$ cat src/rtl/mod_counter_pkg.sv
// Shared types for the up/down modulo counter: run modes and one-shot FSM states.
package mod_counter_pkg;

    typedef enum logic [1:0] {
        MODE_WRAP    = 2'd0,
        MODE_SAT     = 2'd1,
        MODE_ONESHOT = 2'd2
    } mode_e;

    typedef enum logic {
        ST_RUN  = 1'b0,
        ST_DONE = 1'b1
    } state_e;

endpackage

$ cat src/rtl/mod_counter.sv
// Parametrised up/down modulo counter with load, wrap/saturate/one-shot modes.
// Optional sticky overflow flag when MOD_COUNTER_OVF_STICKY_EN is defined.
module mod_counter
    import mod_counter_pkg::*;
#(
    parameter int unsigned WIDTH   = 2,
    parameter int unsigned MAX_VAL = 2**WIDTH-1
) (
    input  logic             clk,
    input  logic             rst,
    input  logic             en,
    input  logic             up_dn,
    input  logic             load,
    input  logic [WIDTH-1:0] load_val,
    input  logic [1:0]       load_mode,
`ifdef MOD_COUNTER_OVF_STICKY_EN
    input  logic             ovf_clr,
    output logic             ovf,
`endif
    output logic [WIDTH-1:0] cnt,
    output logic             tc,
    output logic             wrap,
    output logic             done
);

    localparam logic [WIDTH-1:0] MaxCnt = WIDTH'(MAX_VAL);

    logic [WIDTH-1:0] r_cnt;
    mode_e            r_mode;
    state_e           r_state;
    logic             r_wrap;

    logic [WIDTH-1:0] w_cnt_nxt;
    mode_e            w_mode_nxt;
    state_e           w_state_nxt;
    logic             w_wrap_nxt;
    logic             w_at_term;
    logic             w_term_evt;

    // Terminal depends on the live direction, not a registered copy.
    assign w_at_term  = up_dn ? (r_cnt == MaxCnt) : (r_cnt == '0);
    assign w_term_evt = !load && en && w_at_term && (r_state == ST_RUN);

    always_comb begin
        w_cnt_nxt   = r_cnt;
        w_mode_nxt  = r_mode;
        w_state_nxt = r_state;
        w_wrap_nxt  = 1'b0;
        if (load) begin
            w_cnt_nxt   = (load_val > MaxCnt) ? MaxCnt : load_val;
            w_state_nxt = ST_RUN;
            if (load_mode == MODE_SAT) begin
                w_mode_nxt = MODE_SAT;
            end else if (load_mode == MODE_ONESHOT) begin
                w_mode_nxt = MODE_ONESHOT;
            end else begin
                w_mode_nxt = MODE_WRAP;
            end
        end else if (en && (r_state == ST_RUN)) begin
            if (!w_at_term) begin
                w_cnt_nxt = up_dn ? (r_cnt + WIDTH'(1)) : (r_cnt - WIDTH'(1));
            end else begin
                case (r_mode)
                    MODE_SAT:     w_cnt_nxt = r_cnt;
                    MODE_ONESHOT: w_state_nxt = ST_DONE;
                    default: begin
                        w_cnt_nxt  = up_dn ? '0 : MaxCnt;
                        w_wrap_nxt = 1'b1;
                    end
                endcase
            end
        end
    end

    always_ff @(posedge clk or posedge rst) begin
        if (rst) begin
            r_cnt   <= '0;
            r_mode  <= MODE_WRAP;
            r_state <= ST_RUN;
            r_wrap  <= 1'b0;
        end else begin
            r_cnt   <= w_cnt_nxt;
            r_mode  <= w_mode_nxt;
            r_state <= w_state_nxt;
            r_wrap  <= w_wrap_nxt;
        end
    end

`ifdef MOD_COUNTER_OVF_STICKY_EN
    logic r_ovf;
    logic w_ovf_nxt;

    // A new terminal event beats a same-cycle clear.
    always_comb begin
        w_ovf_nxt = r_ovf;
        if (w_term_evt) begin
            w_ovf_nxt = 1'b1;
        end else if (ovf_clr) begin
            w_ovf_nxt = 1'b0;
        end
    end

    always_ff @(posedge clk or posedge rst) begin
        if (rst) begin
            r_ovf <= 1'b0;
        end else begin
            r_ovf <= w_ovf_nxt;
        end
    end

    assign ovf = r_ovf;
`else
    logic w_unused_term_evt;
    assign w_unused_term_evt = w_term_evt;
`endif

    assign cnt  = r_cnt;
    assign tc   = w_at_term;
    assign wrap = r_wrap;
    assign done = (r_state == ST_DONE);

endmodule

$ cat config.mk
export PLATFORM = ihp-sg13g2
export DESIGN_NAME = mod_counter
export DESIGN_NICKNAME = d
export VERILOG_FILES = /design/src/rtl/mod_counter_pkg.sv /design/src/rtl/mod_counter.sv
export SDC_FILE = /design/constraint.sdc
export NUM_CORES = 1
export LEC_CHECK = 0
export BUFFER_PORTS_ARGS = -buffer_cell sg13g2_buf_1
export CORE_AREA = 17 17 80 83
export DETAILED_ROUTE_END_ITERATION = 8
export DIE_AREA = 0 0 97 100
export GPL_ROUTABILITY_DRIVEN = 0
export HOLD_SLACK_MARGIN = 0.12
export SYNTH_ARGS = -nofsm -noshare
export SYNTH_HDL_FRONTEND = slang
export SYNTH_SLANG_ARGS = --single-unit
$ cat constraint.sdc
create_clock -name clk -period 1.7 [get_ports clk]
set_clock_uncertainty 0.2 [all_clocks]
set_input_delay 0.085 -clock clk [delete_from_list [all_inputs] [get_ports clk]]
set_output_delay 0.085 -clock clk [all_outputs]
set_load 0.02 [all_outputs]
# After elaboration in Yosys (flattened, before gate mapping)
# Cells that the tools add are included.
# word_totals
output_inout_bits	5
memories	0
latch_bits	0
word_cells	38
reg_bits	6
mem_bits_rw	0
romBits	0
inputBits	9
# classes
n_lt_le_gt_ge	0
muxes	17
n_reduce_logical	8
n_addsub	2
n_div	0
n_mul	0
n_shift	0
n_eq_ne	6
bitwise	1
# ops
op	count
$mux 2	8
$mux 1	9
$eq 2x2->1 const B	3
$reduce_bool 2->1	3
$eq 2x1->1 const B	2
$ne 3x3->1 const B	1
$reduce_and 3->1	1
$add 2x1->2 const B	1
$logic_not 2->1	1
$reduce_and 2->1	1
$reduce_or 2->1	1
$sub 2x1->2 const B	1
$logic_and 1x1->1	1
$not 1->1	1

# Depth between registers and ports, before layout
# Gate-level depths: netlist of run 1.
# depth
ltp_word	6
depth_mapped	4
mapped_depth_nobuf	4

# Least setup slack after synthesis of run 1
# No wires, ideal clock.
# synth_path
path_kind	register to register
from	register r_cnt[0], in the netlist cnt[0]
to	register r_state, in the netlist done
stages_incl_launch_ff	5
setup_time_ps	123
t_required_ps	1377
setup_slack_ps	596
arrival_time_ps	781
period_less_slack_ps	1104
cell_sequence	dfrbpq_1 -> or2_1 -> o21ai_1 -> a21oi_1 -> nor2_1
# synth_between
elab_chain_len	4
# synth_lines
item	line_no	rtl
start: declaration	mod_counter.sv:28	logic [WIDTH-1:0] r_cnt;
start signal: assignment	mod_counter.sv:82	r_cnt <= w_cnt_nxt;
$eq 2x2->1 or $logic_not 2->1 (tied branches)	mod_counter.sv:41	assign w_at_term = up_dn ? (r_cnt == MaxCnt) : (r_cnt == '0);
$mux 1 (*)	mod_counter.sv:41	
via tc	mod_counter.sv:21	output logic tc,
$reduce_bool 2->1 (no line) (*)	n/a	
$reduce_and 3->1 (no line) (*)	n/a	
end signal: assignment	mod_counter.sv:84	r_state <= w_state_nxt;
end: declaration	mod_counter.sv:30	state_e r_state;
# Mark *: on every way through the listed nets, which the timed path passes. The rest lies on a longest branch.
# A chain may end at the register's enable or synchronous reset.

# Final worst setup path of run 1
# layout_path
from	input en
to	register r_cnt[1], in the netlist cnt[1]
# layout_between
elab_chain_len	3
# layout_lines
item	line_no	rtl
start: declaration	mod_counter.sv:11	input logic en,
$logic_and 1x1->1	mod_counter.sv:59	end else if (en && (r_state == ST_RUN)) begin
$reduce_bool 2->1 (no line)	n/a	
$reduce_and 2->1 (no line)	n/a	
# Every way passes these cells.

==> impl_metrics.tcl, run 1 <==
set metrics [dict create \
    arrival_ps 1370 \
    fmaxAchievable_mhz 648.6 \
    area_growth_syn_to_layout_pct 55.76 \
    synth_comb_area_leader "simple AND/OR/NAND/NOR gates" \
    coreArea_sq_mm 0.003774 \
    synth_mux_area_frac 0.06364 \
    maxSlewHeadroom 0.9327 \
    worstHoldStart "wrap$_DFF_PP0_" \
    p_leak_nw 180.9 \
    synth_seq_cells 6 \
    synth_area_per_cell_sq_um 16.63 \
    cts_hold_buf 13 \
    fin_tns_setup_ps 0 \
    first_iter_violations 47 \
    grt_max_degree 9 \
    layout_setup_ws_ps 158.2 \
    post-cts-setup-buffer-count 0 \
    io-pin-count 14 \
    period_minus_slack_ps 1542 \
    cts_root_buffer "buf_2" \
    ys.flop_type "dfrbpq_1" \
    drv_cap 0 \
    path_clk_slew_ps 40 \
    seqCellArea_sq_um 293.9 \
    synth_cell_types 19 \
    fp.dieArea_sq_mm 0.009700 \
    clock_latency_ps 150 \
    cp-start-kind "primary input" \
    nets 76 \
    setup.worst_path.end "cnt[1]$_DFFE_PP0P_" \
    rsz0062_at_grt "false" \
    initial_core_util 0.1587 \
    die_y_microns 100 \
    end_kind "flop" \
    drv_fanout 0 \
    synth_compound_area_frac 0.1030 \
    antenna_cells 0 \
    hold_violations 0 \
    rr_worst_depth 5 \
    place_hpwl_microns 965.9 \
    grt_use_total 0.02173 \
    grt_pass1_vias 343 \
    worstMarginPinSlew_ps 168.7 \
    setup_viol 0 \
    grt_pass1_wl_mm 2.095 \
    required_ps 1530 \
    rrSetupSlack_ps 240 \
    criticalPathCategory "in -> reg" \
    cts_buffers 3 \
    drive_gt1_frac 0.06154 \
    fill_cells 271 \
    cp_max_fo 4 \
    firstDrtPassIters 4 \
    reg2reg_to "cnt[1]$_DFFE_PP0P_" \
    gr-total-overflow 0 \
    ys_warn_count 1 \
    peakVddDrop_mv 1.475 \
    cts.repair.resized 0 \
    synthCells 36 \
    clk_path_buf_depth 2 \
    synth_simple_gate_area_share 0.2182 \
    period_share 0.9069 \
    placementRows 16 \
    syn_nets 45 \
    ys_seq_area_frac 0.4909 \
    wl_mm 1.280 \
    wire_per_inst_microns 19.69 \
    ant_nets 0 \
    drv_slew 0 \
    cts_tree "done" \
    r2r-start "cnt[1]$_DFFE_PP0P_" \
    die_w_microns 97 \
    final_cell_mix "dlygate4sd3_1, buf_1, dfrbpq_1" \
    grt_antenna_before_repair 0 \
    multi_input_area_sq_um 288.5 \
    tap_cells 0 \
    drc 0 \
    status "finished clean" \
    min_path_type "reg -> out" \
    io_buffers 13 \
    synth-xor-area-share 0.09698 \
    netlist_area_sq_um 598.8 \
    place_ws_ps 602.5 \
    cp-startpoint "en" \
    cts_sinks 6 \
    avgViaCountPerCell 4.923 \
    vias 320 \
    h-tree-depth 1 \
    power_density_mw_per_mm2 390.7 \
]
## synthesized netlist by cell type, types with 2 or more instances
cell type / n / area, sq um
dfrbpq_1: 6 / 293.9
inv_1: 3 / 16.33
nand2_1: 3 / 21.77
nor2_1: 3 / 21.77
a21oi_1: 2 / 18.14
nand2b_1: 2 / 18.14
nor2b_1: 2 / 18.14
o21ai_1: 2 / 18.14
xnor2_1: 2 / 29.03
xor2_1: 2 / 29.03
## worst min path at each step
stage / slack, ps / cells after the start / endpoint
floorplan: -60 / 1 / done$_DFFE_PP0P_
global placement: 40 / 2 / r_mode[0]$_DFFE_PP0P_
detailed placement: 50 / 2 / r_mode[0]$_DFFE_PP0P_
CTS: 310 / 1 / wrap
global route: 330 / 1 / wrap
finish: 310 / 1 / wrap
## area by class of cell
type,count,share of cell area
clock buffer,3,0.02918
inverter,3,0.01751
multi-input combinational,27,0.3093
sequential,6,0.3152
timing repair buffer,26,0.3288
## sequential cells by signal (all words and copies together), names as in the netlist
register	flops
cnt	2
r_mode	2
wrap	1
done	1
## through the flow
| stage | std cells | hold WS, ps | instance area (sq um) | total power, mW | utilization |
|---|---|---|---|---|---|
| 2_1_floorplan | 36 | -59.15 | 598.8 | 0.2554 | - |
| 3_3_place_gp | 49 | 40.45 | 693.1 | 0.2742 | 0.1837 |
| 3_5_place_dp | 49 | 45.07 | 693.1 | 0.2765 | 0.1837 |
| 4_1_cts | 65 | 314.7 | 932.6 | 0.3657 | 0.2471 |
| 5_1_grt | 65 | 332.5 | 932.6 | 0.3818 | 0.2471 |
| 6_report | 65 | 306.9 | 932.6 | 0.3644 | 0.2471 |
## critical path, cell delays in order
cell           delay, ps
dlygate4sd3_1        350
buf_1                 80
nand2b_1             120
a221oi_1             140
xor2_1               140
mux2_1               100
dlygate4sd3_1        360
## power breakdown
group / total [mW] / switching (mW) / internal (mW)
logic: 0.0815 / 0.0331 / 0.0484
registers: 0.217 / 0.0108 / 0.206
clock network: 0.0660 / 0.0312 / 0.0346
total: 0.364 / 0.0751 / 0.289
## layer usage
metal	vias up	part of all wire	wire length [microns]	global-route usage
Metal5	-	0	0	0
Metal4	0	0.023	29	0
Metal3	6	0.43	548	0.03380
Metal2	129	0.55	703	0.05647
Metal1	185	-	-	-
## logic make-up after synthesis
group	count (synthesis)
buf+inv	3
mux	2
compound gates	6
xor+xnor	4
simple gates	15
flops	6
(Power assumes the default switching activity.)
==> run 2, diff against run 1 <==
--- a/config.mk
+++ b/config.mk
@@ -10,6 +10,7 @@
 export DETAILED_ROUTE_END_ITERATION = 8
 export DIE_AREA = 0 0 97 100
 export GPL_ROUTABILITY_DRIVEN = 0
+export GPL_TIMING_DRIVEN = 0
 export HOLD_SLACK_MARGIN = 0.12
 export SYNTH_ARGS = -nofsm -noshare
 export SYNTH_HDL_FRONTEND = slang
==> constraint.sdc (replaced) <==
create_clock -name clk -period 1.7 [get_ports clk]
set_clock_uncertainty 0.2 [all_clocks]
set_input_delay 0.17 -clock clk [delete_from_list [all_inputs] [get_ports clk]]
set_output_delay 0.17 -clock clk [all_outputs]
set_load 0.02 [all_outputs]
==> run 2 against run 1 <==
Effect of this change:
- sequential share of layout area up 1.7 points
- cell count decreased by 4.6%
- register-to-register slack better by 60 ps
- power decreased by 2.9%
- die area is the same
- maximum frequency barely moved
- global-route usage fell by 0.078 points
- routed wire length down 6.0%
- count of clock-buffer cells in the layout is the same
- first-iteration DRC count down 2.1%
- via count fell by 5.0%
- largest power group unchanged
- highest routed layer unchanged
==> impl_metrics.tcl, run 2 (synthesis gave the netlist of run 1 again) <==
set metrics [dict create \
    status "finished clean" \
    p_leak_nw 184.4 \
    required_ps 1530 \
    die_w_microns 97 \
    die_y_microns 100 \
    p_int_mw 0.2807 \
    fill_cells 270 \
    setup.worst_path.end "cnt[0]$_DFFE_PP0P_" \
    wire_per_inst_microns 19.40 \
    worstMarginPinSlew_ps 181.2 \
    area_growth_syn_to_layout_pct 47.58 \
    grt_pass1_vias 326 \
    power_density_mw_per_mm2 400.2 \
    layout_setup_ws_ps 158.3 \
    crit_path_max_incr_delay_ps 390 \
    critical_path.slowest_cell "dlygate4sd3_1" \
    p_sw_frac 0.2057 \
    placementRows 16 \
    grt_max_degree 9 \
    min_path_type "in -> async" \
    rsz0062_at_grt "false" \
    clock_latency_ps 150 \
    h-tree-depth 1 \
    cts_sinks 6 \
    r2r-start "cnt[0]$_DFFE_PP0P_" \
    firstDrtPassIters 2 \
    drc 0 \
    ant_nets 0 \
    initial_core_util 0.1587 \
    end_kind "flop" \
    drive_gt1_frac 0.06452 \
    reg2reg_to "wrap$_DFF_PP0_" \
    peakVddDrop_mv 0.8109 \
    grt_antenna_before_repair 0 \
    cts.repair.resized 0 \
    final_cell_mix "buf_1, dlygate4sd3_1, dfrbpq_1" \
    path_clk_slew_ps 40 \
    fin_hold_ws_ps 145.6 \
    cts_tree "done" \
    place_hpwl_microns 935.3 \
    grt_use_total 0.02095 \
    drv_fanout 0 \
    first_iter_violations 46 \
    p_sw_mw 0.07276 \
    period_minus_slack_ps 1542 \
    avgViaCountPerCell 4.903 \
    arrival_ps 1370 \
    cp_max_fo 4 \
    gr-total-overflow 0 \
    final_common_cell "buf_1" \
    hold_violations 0 \
    vias 304 \
    setup_viol 0 \
    drv_cap 0 \
    io-pin-count 14 \
    fmaxAchievable_mhz 648.6 \
    clk_path_buf_depth 2 \
    io_buffers 13 \
    crit_chain "dlygate4sd3_1, buf_1, nand2b_1, a21oi_1, nor2b_1, a22oi_1, dlygate4sd3_1" \
    place_ws_ps 583.1 \
    rr_worst_depth 5 \
    coreArea_sq_mm 0.003774 \
    fp.dieArea_sq_mm 0.009700 \
    wl_mm 1.203 \
    cts_root_buffer "buf_2" \
    nets 73 \
    seqPwrFrac 0.614 \
    cp-startpoint "en" \
    grt_pass1_wl_mm 1.944 \
    combinationalPowerShare 0.204 \
    cts_buffers 3 \
    rrSetupSlack_ps 300 \
    cpMostUsedCell "dlygate4sd3_1" \
    criticalPathCategory "in -> reg" \
    cp-start-kind "primary input" \
    drv_slew 0 \
    pwr-share-clk 0.182 \
    antenna_cells 0 \
    period_share 0.9069 \
    tap_cells 0 \
    fin_tns_setup_ps 0 \
    maxSlewHeadroom 0.9277 \
]
==> run 2: changes by cell type in the layout (fill, tap and decap cells not counted) <==
cell	delta
dlygate4sd3_1	-3
==> run 2: per-layer routing <==
metal / vias to the layer above / track usage / wire length (microns)
Metal1: 179 / - / -
Metal2: 123 / 0.05168 / 649
Metal3: 2 / 0.03456 / 544
Metal4: 0 / 0 / 10
Metal5: - / 0 / 0
==> run 2: power by group through the flow <==
stage / clock [mW] / sequential, mW / combinational, mW
2_1_floorplan: 0 / 0.222 / 0.0330
3_3_place_gp: 0 / 0.218 / 0.0557
3_5_place_dp: 0 / 0.219 / 0.0569
4_1_cts: 0.0664 / 0.217 / 0.0724
5_1_grt: 0.0729 / 0.219 / 0.0800
6_report: 0.0644 / 0.217 / 0.0720
==> run 2: worst max-delay path, delay by kind of cell <==
family	cells	cell delay, ps
buffers and inverters	3	820
AND/OR/NAND/NOR	2	220
AO/OA/AOI/OAI	2	150
==> run 2: final cells by class <==
cell class	count	area [sq um]	area share
clock buffer	3	27.22	0.03080
inverter	3	16.33	0.01848
multi-input combinational	27	288.5	0.3265
sequential	6	293.9	0.3326
timing repair buffer	23	257.6	0.2916
==> run 2: how the worst min path moves through the flow <==
stage / from / end / slack (ps)
finish: rst / done$_DFFE_PP0P_ / 150
global route: rst / done$_DFFE_PP0P_ / 150
CTS: rst / r_mode[0]$_DFFE_PP0P_ / 150
detailed placement: done$_DFFE_PP0P_ / done$_DFFE_PP0P_ / 90
global placement: done$_DFFE_PP0P_ / done$_DFFE_PP0P_ / 90
floorplan: load / done$_DFFE_PP0P_ / 30
==> run 2: timing repair <==
item                                    in CTS  in global routing
endpoints found under the setup margin       0                  0
hold buffers                                10                  0
setup buffers                                0                  0
hold endpoints to repair                     6                  0
==> run 2: through the flow <==
step,utilization,total power [mW],cells,instance area [sq um]
after global routing,0.2341,0.3718,62,883.6
final,0.2341,0.3537,62,883.6
after detailed placement,0.1837,0.2758,49,693.1
after floorplan,-,0.2554,36,598.8
after CTS,0.2341,0.3559,62,883.6
after global placement,0.1837,0.2740,49,693.1
